<file path="config.mk">
export PLATFORM = asap7
export DESIGN_NAME = ps2_host_tx_flat
export DESIGN_NICKNAME = d
export VERILOG_FILES = /design/src/rtl/ps2_host_tx_if.sv /design/src/rtl/ps2_host_tx.sv /design/src/flat_wrapper.sv
export SDC_FILE = /design/constraint.sdc
export NUM_CORES = 1
export LEC_CHECK = 0
export ABC_AREA = 1
export BUFFER_PORTS_ARGS = -buffer_cell BUFx4_ASAP7_75t_R
export CELL_PAD_IN_SITES_DETAIL_PLACEMENT = 1
export CELL_PAD_IN_SITES_GLOBAL_PLACEMENT = 2
export CORE_MARGIN = 2.5
export CORE_UTILIZATION = 42
export CORNER = TC
export CTS_BUF_LIST = BUFx4_ASAP7_75t_R BUFx8_ASAP7_75t_R
export DETAILED_ROUTE_END_ITERATION = 12
export GPL_TIMING_DRIVEN = 0
export PLACE_DENSITY_LB_ADDON = 0.1
export SYNTH_ARGS = -nofsm -noshare
export SYNTH_HDL_FRONTEND = slang
export SYNTH_SLANG_ARGS = --single-unit
</file>
<file path="constraint.sdc">
# times in ps, capacitances in fF
create_clock -name clock -period 370 [get_ports clock]
set_clock_uncertainty 10 [all_clocks]
set_input_delay 37 -clock clock [delete_from_list [all_inputs] [get_ports clock]]
set_output_delay 37 -clock clock [all_outputs]
set_load 1 [all_outputs]
</file>
<file path="src/rtl/ps2_host_tx_if.sv">
// Command handshake and status bundle between the CPU side and the PS/2 host transmitter.
interface ps2_host_tx_if;
  logic [7:0] tx_data;
  logic       tx_valid;
  logic       tx_ready;
  logic       busy;
  logic       rx_inhibit;
  logic       tx_done;
  logic       tx_ack_ok;
  logic       tx_error;

  modport master (
    output tx_data, tx_valid,
    input  tx_ready, busy, rx_inhibit, tx_done, tx_ack_ok, tx_error
  );

  modport slave (
    input  tx_data, tx_valid,
    output tx_ready, busy, rx_inhibit, tx_done, tx_ack_ok, tx_error
  );
endinterface

</file>
<file path="src/rtl/ps2_host_tx.sv">
// PS/2 host-to-device transmitter: inhibit, request-to-send, LSB-first odd-parity frame
// clocked by the device, ACK check, with open-drain pads driven through output enables.
module ps2_host_tx #(
  parameter int INHIBIT_CYCLES = 5000,
  parameter int FILTER_LEN     = 8,
  parameter int TIMEOUT_CYCLES = 1000000
) (
  input  logic        clock,
  input  logic        reset,
  ps2_host_tx_if.slave host,
  input  logic        ps2_clk_in,
  input  logic        ps2_data_in,
  output logic        ps2_clk_oe,
  output logic        ps2_data_oe
);

  localparam int IW = (INHIBIT_CYCLES > 1) ? $clog2(INHIBIT_CYCLES) : 1;
  localparam int TW = (TIMEOUT_CYCLES > 1) ? $clog2(TIMEOUT_CYCLES) : 1;
  localparam int FW = (FILTER_LEN > 1) ? $clog2(FILTER_LEN) : 1;
  localparam logic [IW-1:0] INHIBIT_LAST = IW'(INHIBIT_CYCLES - 1);
  localparam logic [TW-1:0] TIMEOUT_LAST = TW'(TIMEOUT_CYCLES - 1);
  localparam logic [FW-1:0] FILTER_LAST  = FW'(FILTER_LEN - 1);

  typedef enum logic [2:0] {
    ST_IDLE,
    ST_INHIBIT,
    ST_REQUEST,
    ST_SEND,
    ST_ACK,
    ST_WAIT_IDLE,
    ST_ABORT
  } state_t;

  // Pad synchronizers; index 0 = clock, 1 = data. Idle bus level is high.
  logic [1:0] pad_raw;
  logic [1:0] pad_sync;
  assign pad_raw = {ps2_data_in, ps2_clk_in};

  genvar gi;
  generate
    for (gi = 0; gi < 2; gi++) begin : g_sync
      logic meta_reg;
      logic sync_reg;
      always_ff @(posedge clock) begin
        if (reset) begin
          meta_reg <= 1'b1;
          sync_reg <= 1'b1;
        end else begin
          meta_reg <= pad_raw[gi];
          sync_reg <= meta_reg;
        end
      end
      assign pad_sync[gi] = sync_reg;
    end
  endgenerate

  logic clk_sync;
  logic data_sync;
  assign clk_sync  = pad_sync[0];
  assign data_sync = pad_sync[1];

  logic          clk_filt_reg;
  logic          clk_filt_d_reg;
  logic [FW-1:0] filt_cnt_reg;
  logic          fall;

  always_ff @(posedge clock) begin
    if (reset) begin
      clk_filt_reg   <= 1'b1;
      clk_filt_d_reg <= 1'b1;
      filt_cnt_reg   <= '0;
    end else begin
      clk_filt_d_reg <= clk_filt_reg;
      if (clk_sync != clk_filt_reg) begin
        if (filt_cnt_reg == FILTER_LAST) begin
          clk_filt_reg <= clk_sync;
          filt_cnt_reg <= '0;
        end else begin
          filt_cnt_reg <= filt_cnt_reg + 1'b1;
        end
      end else begin
        filt_cnt_reg <= '0;
      end
    end
  end

  assign fall = clk_filt_d_reg & ~clk_filt_reg;

  state_t        state_reg, state_next;
  logic [9:0]    shift_reg, shift_next;
  logic [3:0]    bit_cnt_reg, bit_cnt_next;
  logic [TW-1:0] timer_reg, timer_next;
  logic [IW-1:0] inh_cnt_reg, inh_cnt_next;
  logic          clk_oe_reg, clk_oe_next;
  logic          data_oe_reg, data_oe_next;
  logic          ack_ok_reg, ack_ok_next;
  logic          ready_reg, ready_next;
  logic          done_reg, done_next;
  logic          ack_out_reg, ack_out_next;
  logic          err_reg, err_next;
  logic          timed;

  always_ff @(posedge clock) begin
    if (reset) begin
      state_reg   <= ST_IDLE;
      shift_reg   <= '0;
      bit_cnt_reg <= '0;
      timer_reg   <= '0;
      inh_cnt_reg <= '0;
      clk_oe_reg  <= 1'b0;
      data_oe_reg <= 1'b0;
      ack_ok_reg  <= 1'b0;
      ready_reg   <= 1'b0;
      done_reg    <= 1'b0;
      ack_out_reg <= 1'b0;
      err_reg     <= 1'b0;
    end else begin
      state_reg   <= state_next;
      shift_reg   <= shift_next;
      bit_cnt_reg <= bit_cnt_next;
      timer_reg   <= timer_next;
      inh_cnt_reg <= inh_cnt_next;
      clk_oe_reg  <= clk_oe_next;
      data_oe_reg <= data_oe_next;
      ack_ok_reg  <= ack_ok_next;
      ready_reg   <= ready_next;
      done_reg    <= done_next;
      ack_out_reg <= ack_out_next;
      err_reg     <= err_next;
    end
  end

  assign timed = (state_reg == ST_SEND) || (state_reg == ST_ACK) || (state_reg == ST_WAIT_IDLE);

  always_comb begin
    state_next   = state_reg;
    shift_next   = shift_reg;
    bit_cnt_next = bit_cnt_reg;
    timer_next   = timer_reg;
    inh_cnt_next = inh_cnt_reg;
    clk_oe_next  = clk_oe_reg;
    data_oe_next = data_oe_reg;
    ack_ok_next  = ack_ok_reg;
    done_next    = 1'b0;
    ack_out_next = 1'b0;
    err_next     = 1'b0;

    if (timed) begin
      timer_next = fall ? '0 : timer_reg + 1'b1;
    end

    case (state_reg)
      ST_IDLE: begin
        clk_oe_next  = 1'b0;
        data_oe_next = 1'b0;
        if (host.tx_valid && ready_reg) begin
          shift_next   = {1'b1, ~^host.tx_data, host.tx_data};
          bit_cnt_next = '0;
          timer_next   = '0;
          inh_cnt_next = '0;
          ack_ok_next  = 1'b0;
          clk_oe_next  = 1'b1;
          state_next   = ST_INHIBIT;
        end
      end
      ST_INHIBIT: begin
        if (inh_cnt_reg == INHIBIT_LAST) begin
          data_oe_next = 1'b1;
          state_next   = ST_REQUEST;
        end else begin
          inh_cnt_next = inh_cnt_reg + 1'b1;
        end
      end
      ST_REQUEST: begin
        clk_oe_next = 1'b0;
        timer_next  = '0;
        state_next  = ST_SEND;
      end
      ST_SEND: begin
        // Each device falling edge presents the next frame bit; the tenth is the stop bit.
        if (fall) begin
          data_oe_next = ~shift_reg[0];
          shift_next   = {1'b0, shift_reg[9:1]};
          bit_cnt_next = bit_cnt_reg + 1'b1;
          if (bit_cnt_reg == 4'd9) begin
            state_next = ST_ACK;
          end
        end
      end
      ST_ACK: begin
        if (fall) begin
          ack_ok_next = ~data_sync;
          state_next  = ST_WAIT_IDLE;
        end
      end
      ST_WAIT_IDLE: begin
        if (clk_filt_reg && data_sync) begin
          done_next    = 1'b1;
          ack_out_next = ack_ok_reg;
          err_next     = ~ack_ok_reg;
          state_next   = ST_IDLE;
        end
      end
      ST_ABORT: begin
        done_next  = 1'b1;
        err_next   = 1'b1;
        state_next = ST_IDLE;
      end
      default: begin
        state_next = ST_IDLE;
      end
    endcase

    // A fall in the expiry cycle wins; completion in WAIT_IDLE also wins.
    if (timed && !fall && (timer_reg == TIMEOUT_LAST) && (state_next == state_reg)) begin
      clk_oe_next  = 1'b0;
      data_oe_next = 1'b0;
      state_next   = ST_ABORT;
    end
  end

  assign ready_next = (state_next == ST_IDLE);

  assign host.tx_ready   = ready_reg;
  assign host.busy       = (state_reg != ST_IDLE);
  assign host.rx_inhibit = (state_reg != ST_IDLE);
  assign host.tx_done    = done_reg;
  assign host.tx_ack_ok  = ack_out_reg;
  assign host.tx_error   = err_reg;
  assign ps2_clk_oe      = clk_oe_reg;
  assign ps2_data_oe     = data_oe_reg;

endmodule

</file>
<file path="src/flat_wrapper.sv">
// flat-port wrapper written by rule: the top's interface ports become plain ports
module ps2_host_tx_flat 
#(
  parameter int INHIBIT_CYCLES = 5000,
  parameter int FILTER_LEN     = 8,
  parameter int TIMEOUT_CYCLES = 1000000
)
  (clock, reset, ps2_clk_in, ps2_data_in, ps2_clk_oe, ps2_data_oe, host_tx_data, host_tx_valid, host_tx_ready, host_busy, host_rx_inhibit, host_tx_done, host_tx_ack_ok, host_tx_error);
  ps2_host_tx_if host_i ();
  input  logic clock;
  input  logic reset;
  input  logic ps2_clk_in;
  input  logic ps2_data_in;
  output logic ps2_clk_oe;
  output logic ps2_data_oe;
  input wire logic [$bits(host_i.tx_data)-1:0] host_tx_data;
  input wire logic [$bits(host_i.tx_valid)-1:0] host_tx_valid;
  output wire logic [$bits(host_i.tx_ready)-1:0] host_tx_ready;
  output wire logic [$bits(host_i.busy)-1:0] host_busy;
  output wire logic [$bits(host_i.rx_inhibit)-1:0] host_rx_inhibit;
  output wire logic [$bits(host_i.tx_done)-1:0] host_tx_done;
  output wire logic [$bits(host_i.tx_ack_ok)-1:0] host_tx_ack_ok;
  output wire logic [$bits(host_i.tx_error)-1:0] host_tx_error;
  assign host_i.tx_data = host_tx_data;
  assign host_i.tx_valid = host_tx_valid;
  assign host_tx_ready = host_i.tx_ready;
  assign host_busy = host_i.busy;
  assign host_rx_inhibit = host_i.rx_inhibit;
  assign host_tx_done = host_i.tx_done;
  assign host_tx_ack_ok = host_i.tx_ack_ok;
  assign host_tx_error = host_i.tx_error;
  ps2_host_tx #(.INHIBIT_CYCLES(INHIBIT_CYCLES), .FILTER_LEN(FILTER_LEN), .TIMEOUT_CYCLES(TIMEOUT_CYCLES)) u_core (.clock(clock), .reset(reset), .host(host_i), .ps2_clk_in(ps2_clk_in), .ps2_data_in(ps2_data_in), .ps2_clk_oe(ps2_clk_oe), .ps2_data_oe(ps2_data_oe));
endmodule
</file>
Yosys cells after proc, flatten, opt, wreduce, memory -nomap -nowiden
Cells that the tools add are included.

storage, ports and cells
  register bits after elaboration = 66
  bits of input ports = 13
  word-level logic and storage cells = 106

cells by class
  add/sub/neg operators = 4
  eq/ne operators = 17
  mux-type cells = 33
  bitwise operators = 8
  reductions and logical operators = 25

operators with widths
  kind                     count
  $mux W20                 3
  $pmux W20 S2             1
  $mux W13                 2
  $pmux W13 S2             1
  $mux W3                  7
  $add A20 B1 Y20 const B  1
  $eq A20 B20 Y1 const B   1
  $mux W10                 2
  $pmux W10 S2             1
  $pmux W3 S6              1
  $add A13 B1 Y13 const B  1
  $eq A13 B13 Y1 const B   1
  $eq A3 B3 Y1 const B     4
  $reduce_and A3 Y1        4
  $mux W4                  2
  $ne A2 B1 Y1 const B     4
  $pmux W1 S2              4
  $pmux W4 S2              1
  $reduce_bool A2 Y1       4
  $reduce_xnor A8 Y1       1
  $mux W1                  7
  $not A1 Y1               7
  $eq A3 B2 Y1 const B     2
  $logic_not A3 Y1         2
  16 further kinds         23

Longest topological paths before layout
Gate-level depths: netlist (run 1).

  depth in word-level cells = 8
  gate-level depth with buffers = 10

Least setup slack after synthesis (run 1)
OpenSTA, ideal clock, no wires.

  path type = reg2reg
  from = register u_core.state_reg[2]
  to = register u_core.timer_reg[15]
  arrival time = 255.5 ps
  required time = 339.9 ps
  path slack = 84.4 ps
  stages on the path, launching flop included = 10
  clock period less this slack = 285.6 ps
  path through = DFFHQNx1 INVx4 NOR2x2 NAND2x2 NAND2x2 BUFx12f NAND3x2 NOR2x2 NAND2x2 AND3x2

between the ends
  longest elaborated chain between the ends = 6
  elaborated cells on any way between the ends = 10
  classes of those cells = eq/ne: 4; mux: 3; reduce/logical: 3

RTL lines
  what                                                 RTL line            source
  start, declared                                      ps2_host_tx.sv:89   state_t state_reg, state_next;
  start signal, assigned                               ps2_host_tx.sv:118  state_reg <= state_next;
  $eq A3 B2 Y1 / $eq A3 B3 Y1 (equally long branches)  ps2_host_tx.sv:133  assign timed = (state_reg == ST_SEND) || (state_reg == ST_ACK) || (state_reg == ST_WAIT_IDLE);
  $logic_or A1 B1 Y1 (2 in series)                     ps2_host_tx.sv:133
  $mux W20                                             ps2_host_tx.sv:148  if (timed) begin
  $mux W20                                             ps2_host_tx.sv:156  if (host.tx_valid && ready_reg) begin
  $pmux W20 S2 (*)                                     ps2_host_tx.sv:152  case (state_reg)
  end signal, assigned                                 ps2_host_tx.sv:121  timer_reg <= timer_next;
  end, declared                                        ps2_host_tx.sv:92   logic [TW-1:0] timer_reg, timer_next;

Mark *: on every way between the ends. The rest lies on a longest branch, timed or not.
A chain may end at the register's enable or synchronous reset.

Final worst setup path (run 1)
  from = register u_core.state_reg[2]
  to = register u_core.timer_reg[11]

The elaborated chain is that of the path after synthesis.

==> results.sh, run 1 <==
export IMPL_outcome="finished clean"
export IMPL_synthCells=425
export IMPL_rows=41
export IMPL_cpLargestDelayFamily="simple AND/OR/NAND/NOR gates"
export IMPL_regArea_um2=19.2
export IMPL_ys_top_cells_by_area="DFFHQNx1 36%, OA21x2 6.1%, NOR2x1 5.7%"
export IMPL_synthTopCellsByCount="66 x DFFHQNx1, 59 x INVx1, 35 x NOR2x1, 32 x NAND2x1, 32 x OA21x2"
export IMPL_grt_usage_pct=4.67
export IMPL_portBuffers=20
export IMPL_synth_area_um2=53.7
export IMPL_yosys_warnings=1
export IMPL_drtPass1Iterations=2
export IMPL_vias=3387
export IMPL_drt_total_wl_um=975
export IMPL_antenna_cells=0
export IMPL_wire_per_inst_um=1.79
export IMPL_rsz0062_at_grt="no"
export IMPL_end_kind="flop"
export IMPL_clock_latency_ps=63
export IMPL_synth_yosys_seq_area_share_pct=35.9
export IMPL_boundaryPins=21
export IMPL_ctsLongestPathBuffers=2
export IMPL_grt_pass1_wl_mm=1.60
export IMPL_hold_viol=0
export IMPL_p_per_area_mw_per_mm2=7100
export IMPL_crit_slowest_cell="DFFHQNx1"
export IMPL_post_cts_setup_buffers=0
export IMPL_vdd_drop_max_uv=3220
export IMPL_hold_class="in2reg"
export IMPL_arrival_ps=351
export IMPL_drc=0
export IMPL_drive_above_1_share_pct=33.6
export IMPL_die_area_um2=266
export IMPL_synth_avg_cell_area_um2=0.126
export IMPL_core_um2=124
export IMPL_syn_nets=438
export IMPL_grt_pass1_vias=3434
export IMPL_period_needed_ps=311
export IMPL_drtIter0Drc=61
export IMPL_synth_cell_types=40
export IMPL_ys_ff_latch=66
export IMPL_cts_tree="done"
export IMPL_fin_nets=472
export IMPL_slew_viol_final=0
export IMPL_clock_sinks=66
export IMPL_start_kind="flop"
export IMPL_critPathRequiredTime_ps=410
export IMPL_final_fill_count=836
export IMPL_critPathMaxStageDelay_ps=75
export IMPL_root_buffer="BUFx4"
export IMPL_worstMarginPinSlew_ps=77.7
export IMPL_initial_core_util_pct=43.2
export IMPL_drv_cap=0
export IMPL_whs_ps=9.64
export IMPL_final_core_util_pct=48.3
export IMPL_fmax_mhz=3220
export IMPL_synth_top_area_share_pct=35.9
export IMPL_cp_common_cell="NAND2x2"
export IMPL_place_gp_congestion=0.531
export IMPL_path_class="reg2reg"
export IMPL_dp_hpwl_um=749
export IMPL_setup_violations=0
export IMPL_syn_to_final_growth_pct=11.9
export IMPL_die_w_um=16.3
export IMPL_grt_max_degree=12
export IMPL_crit_chain="INVx4 -> NOR2x2 -> NAND2x2 -> NAND2x2 -> AO21x2 -> INVx5 -> BUFx12f -> AND3x2"
export IMPL_cp_max_fo=10
export IMPL_multi_input_area_um2=29.7
export IMPL_synth_area_leader_cell="DFFHQNx1"
export IMPL_fin_crit_sh_pct=83.9
export IMPL_clkTransAtPathRegs_ps=22
export IMPL_die_y_um=16.3
export IMPL_relSlewSlack_pct=75.7
export IMPL_ys_flop_type="DFFHQNx1"
export IMPL_cts_buffers=9
export IMPL_ant_nets=0
export IMPL_critical_path_buf_inv_count=3
export IMPL_power_uw=426
export IMPL_async_flop_share_pct=0
export IMPL_tns_ps=0
export IMPL_largest_reg_flops=20
export IMPL_grt_overflow_total=0
export IMPL_htree_levels=3
export IMPL_post_synth_top_count_cell="DFFHQNx1"
export IMPL_p_leak_uw=0.0548
export IMPL_cts_repair_resized=0
export IMPL_viasPerCell=6.20
==> cells by family (layout without fill, tap and decap cells) <==
logic type,after synthesis,after routing,synth area share [%]
AO/OA/AOI/OAI,103,103,20.6
flip-flops,66,66,35.9
buffers and inverters,81,120,8.75
XOR/XNOR,7,7,2.09
AND/OR/NAND/NOR,168,168,32.7
==> power breakdown <==
part,internal (uW),switching [uW]
Clock,74.6,78.0
Sequential,216,3.41
Combinational,25.6,28.2
Total,316,110
==> layout by cell type (no fill, tap or decap), types with 2 or more instances in the layout <==
cell,Yosys,routed
AND2x4,2,2
BUFx12f,2,2
INVx4,2,3
BUFx8,0,3
INVx2,7,8
NOR3x1,6,6
OR2x2,3,3
AO22x1,7,7
OA21x2,32,32
INVx3,1,3
AND4x1,8,8
AO21x1,23,23
BUFx3,2,2
NOR2x1,35,35
AO21x2,2,2
DFFHQNx1,66,66
NAND2x2,6,6
XOR2x2,6,6
INVx1,59,59
NAND3x1,8,8
OR4x1,2,2
BUFx6f,2,2
NOR2x2,9,9
AND3x4,3,3
AND2x2,24,24
BUFx2,5,8
AND3x2,4,4
AND3x1,15,15
OR3x1,8,8
BUFx4,0,29
OAI21x1,13,13
NAND2x1,32,32
AOI21x1,22,22
==> stage by stage <==
stage / setup WS [ps] / cells / instance area, um^2
2_1_floorplan: 84.4 / 425 / 53.7
3_3_place_gp: 60.8 / 527 / 58.1
3_5_place_dp: 59.6 / 527 / 58.1
4_1_cts: 60.8 / 546 / 60.0
5_1_grt: 46.4 / 546 / 60.0
6_report: 59.5 / 546 / 60.0
==> layout make-up <==
class                      instances  share of cell area [%]
sequential                        66                    32.1
timing repair buffer              23                    3.76
multi-input combinational        278                    49.5
buffer                            11                    2.26
clock buffer                      12                    2.40
tap                               82                    3.98
clock inverter                     4                   0.486
inverter                          70                    5.56
==> worst register-to-register path, stage by stage (launching register included) <==
cell and delay [ps]:
DFFHQNx1 75, INVx4 23, NOR2x2 18, NAND2x2 26
NAND2x2 24, AO21x2 46, INVx5 23, BUFx12f 24
AND3x2 30
==> what timing repair did <==
item / 4_1_cts / 5_1_grt
endpoints found under the setup margin: 0 / 0
endpoints found under the hold margin: 3 / 0
hold buffers: 3 / 0
==> layer usage <==
layer / wire, um / GRT usage [%] / vias up
M1: - / - / 1448
M2: 397 / 9.42 / 1849
M3: 505 / 9.96 / 57
M4: 29 / 1.20 / 33
M5: 42 / 2.02 / 0
M6: 0 / 0 / 0
M7: 0 / 0 / -
==> worst paths after layout <==
kind	startpoint	to	slack (ps)	cells past startpoint
worst max-delay path	u_core.state_reg[2]$_SDFF_PP0_	u_core.timer_reg[11]$_SDFF_PP0_	59	8
worst min-delay path	host_tx_data[0]	u_core.shift_reg[0]$_SDFFE_PP0P_	10	3
worst max register to register	u_core.state_reg[2]$_SDFF_PP0_	u_core.timer_reg[11]$_SDFF_PP0_	59	8
worst min register to register	u_core.g_sync[0].meta_reg$_SDFF_PP1_	u_core.clk_sync$_SDFF_PP1_	33	1
(Power assumes the default switching activity.)
==> run 2: changes to the inputs <==
Clock period 370 ps to 300 ps, I/O delays scaled along.
==> run 2 against run 1 <==
Net effect: combinational power up 32%; wire length rose by 3.2%; power increased by 25%; sequential share of layout area down 1.1 points; sequential power grew 23%; count of clock-buffer cells in the layout stayed put; via count rose by 2.9%; hold slack got worse by 5.5 ps; clock power up 23%; critical path type unchanged; critical endpoint is now u_core.timer_reg[15]$_SDFF_PP0_; highest routed layer unchanged.
==> results.sh, run 2 (synthesis gave the netlist of run 1 again) <==
export IMPL_viasPerCell=6.16
export IMPL_worstMarginPinSlew_ps=71.9
export IMPL_largest_reg_flops=20
export IMPL_drv_cap=0
export IMPL_cts_buffers=9
export IMPL_initial_core_util_pct=43.2
export IMPL_path_class="reg2reg"
export IMPL_outcome="finished clean"
export IMPL_grt_pass1_vias=3465
export IMPL_slew_viol_final=0
export IMPL_finish_instance_area_um2=62.3
export IMPL_grt_overflow_total=0
export IMPL_place_gp_congestion=0.531
export IMPL_route_m3_wl_um=524
export IMPL_wire_per_inst_um=1.78
export IMPL_p_per_area_mw_per_mm2=8520
export IMPL_drtPass1Iterations=2
export IMPL_place_area_um2=58.1
export IMPL_power_uw=531
export IMPL_instances_no_fill=566
export IMPL_die_area_um2=266
export IMPL_core_um2=124
export IMPL_syn_to_final_growth_pct=16.1
export IMPL_htree_levels=3
export IMPL_arrival_ps=337
export IMPL_portBuffers=20
export IMPL_m4_length_um=27
export IMPL_dp_hpwl_um=749
export IMPL_min_delay_path_depth=3
export IMPL_fin_crit_sh_pct=98.5
export IMPL_rows=41
export IMPL_whs_ps=4.19
export IMPL_fmax_mhz=3380
export IMPL_boundaryPins=21
export IMPL_antenna_cells=0
export IMPL_rsz0062_at_grt="yes"
export IMPL_hold_viol=0
export IMPL_reg2reg_slack_ps=5
export IMPL_setup_violations=0
export IMPL_vdd_drop_max_uv=4050
export IMPL_period_needed_ps=295
export IMPL_clock_latency_ps=63
export IMPL_cts_tree="done"
export IMPL_final_common_cell="DFFHQNx1"
export IMPL_start_kind="flop"
export IMPL_ff2ff_path_depth=9
export IMPL_clock_sinks=66
export IMPL_grt_max_degree=12
export IMPL_root_buffer="BUFx4"
export IMPL_final_fill_count=851
export IMPL_wl_m2_um=409
export IMPL_die_y_um=16.3
export IMPL_layout_common_cells="63 x DFFHQNx1, 59 x INVx1, 36 x NOR2x1"
export IMPL_grt_usage_pct=4.70
export IMPL_cp_max_fo=5
export IMPL_drc=0
export IMPL_relSlewSlack_pct=77.5
export IMPL_p_leak_uw=0.0591
export IMPL_vias=3486
export IMPL_hold_class="in2reg"
export IMPL_drive_above_1_share_pct=38.0
export IMPL_grt_pass1_wl_mm=1.62
export IMPL_die_w_um=16.3
export IMPL_fin_nets=492
export IMPL_dpl_cell_count=527
export IMPL_clkTransAtPathRegs_ps=22
export IMPL_critPathRequiredTime_ps=341
export IMPL_ant_nets=0
export IMPL_drt_total_wl_mm=1.01
export IMPL_ctsLongestPathBuffers=2
export IMPL_tns_ps=0
export IMPL_drtIter0Drc=65
export IMPL_end_kind="flop"
[run 2: changes by cell type in the layout (fill, tap and decap cells not counted), sizes merged]
cell | before | now
BUF | 46 | 65
NOR2 | 44 | 45
[run 2: metal layers]
| metal | vias to the layer above | GRT usage (%) | part of all wire, % |
|---|---|---|---|
| M4 | 31 | 1.20 | 2.7 |
| M5 | 0 | 2.02 | 4.4 |
| M2 | 1900 | 9.53 | 41 |
| M6 | 0 | 0 | 0 |
| M7 | - | 0 | 0 |
| M3 | 67 | 10.0 | 52 |
| M1 | 1488 | - | - |
[run 2: final cells by class]
| type | count | area [um^2] | share of cell area [%] |
|---|---|---|---|
| plain buffers | 11 | 1.36 | 2.18 |
| clock buffers | 12 | 1.44 | 2.32 |
| clock inverters | 4 | 0.292 | 0.468 |
| inverters | 70 | 3.34 | 5.36 |
| multi-input cells | 279 | 30.2 | 48.4 |
| flip-flops and latches | 66 | 19.3 | 31.0 |
| well taps | 82 | 2.39 | 3.84 |
| repair buffers | 42 | 4.01 | 6.44 |
[run 2: critical path: stages (launching register included)]
cell and delay (ps):
DFFHQNx2 78, INVx4 17, NOR2x2 16, NAND2x2 23
NAND2x2 20, BUFx12f 26, NAND3x2 21, NOR2x2 23
NAND2x2 17, AND3x2 29
[run 2: per-stage QoR]
step | utilization, % | worst slack (ps)
6_report | 50.1 | 4.53
5_1_grt | 50.1 | -5.94
4_1_cts | 48.6 | 1.54
3_5_place_dp | 46.7 | -10.4
3_3_place_gp | 46.7 | -9.19
2_1_floorplan | - | 14.4
[run 2: power by group]
group / total, uW / switching [uW] / leakage (uW) / internal [uW]
logic: 71.4 / 36.5 / 0.0423 / 34.8
clock network: 188 / 96.3 / 0.00210 / 92.0
registers: 271 / 4.18 / 0.0147 / 267
total: 531 / 137 / 0.0591 / 394
[run 2: final timing paths]
| path | from | to |
|---|---|---|
| max reg2reg | u_core.state_reg[2]$_SDFF_PP0_ | u_core.timer_reg[15]$_SDFF_PP0_ |
| min reg2reg | u_core.g_sync[0].meta_reg$_SDFF_PP1_ | u_core.clk_sync$_SDFF_PP1_ |
| max | u_core.state_reg[2]$_SDFF_PP0_ | u_core.timer_reg[15]$_SDFF_PP0_ |
| min | ps2_clk_in | u_core.g_sync[0].meta_reg$_SDFF_PP1_ |
[run 2: repair_timing]
item / in CTS / in global routing
setup buffers: 4 / 13
resized for setup: 1 / 8
hold endpoints to repair: 3 / 2
gates cloned: 0 / 1
setup endpoints to repair: 16 / 20
hold buffers: 3 / 2
pin swaps: 2 / 9
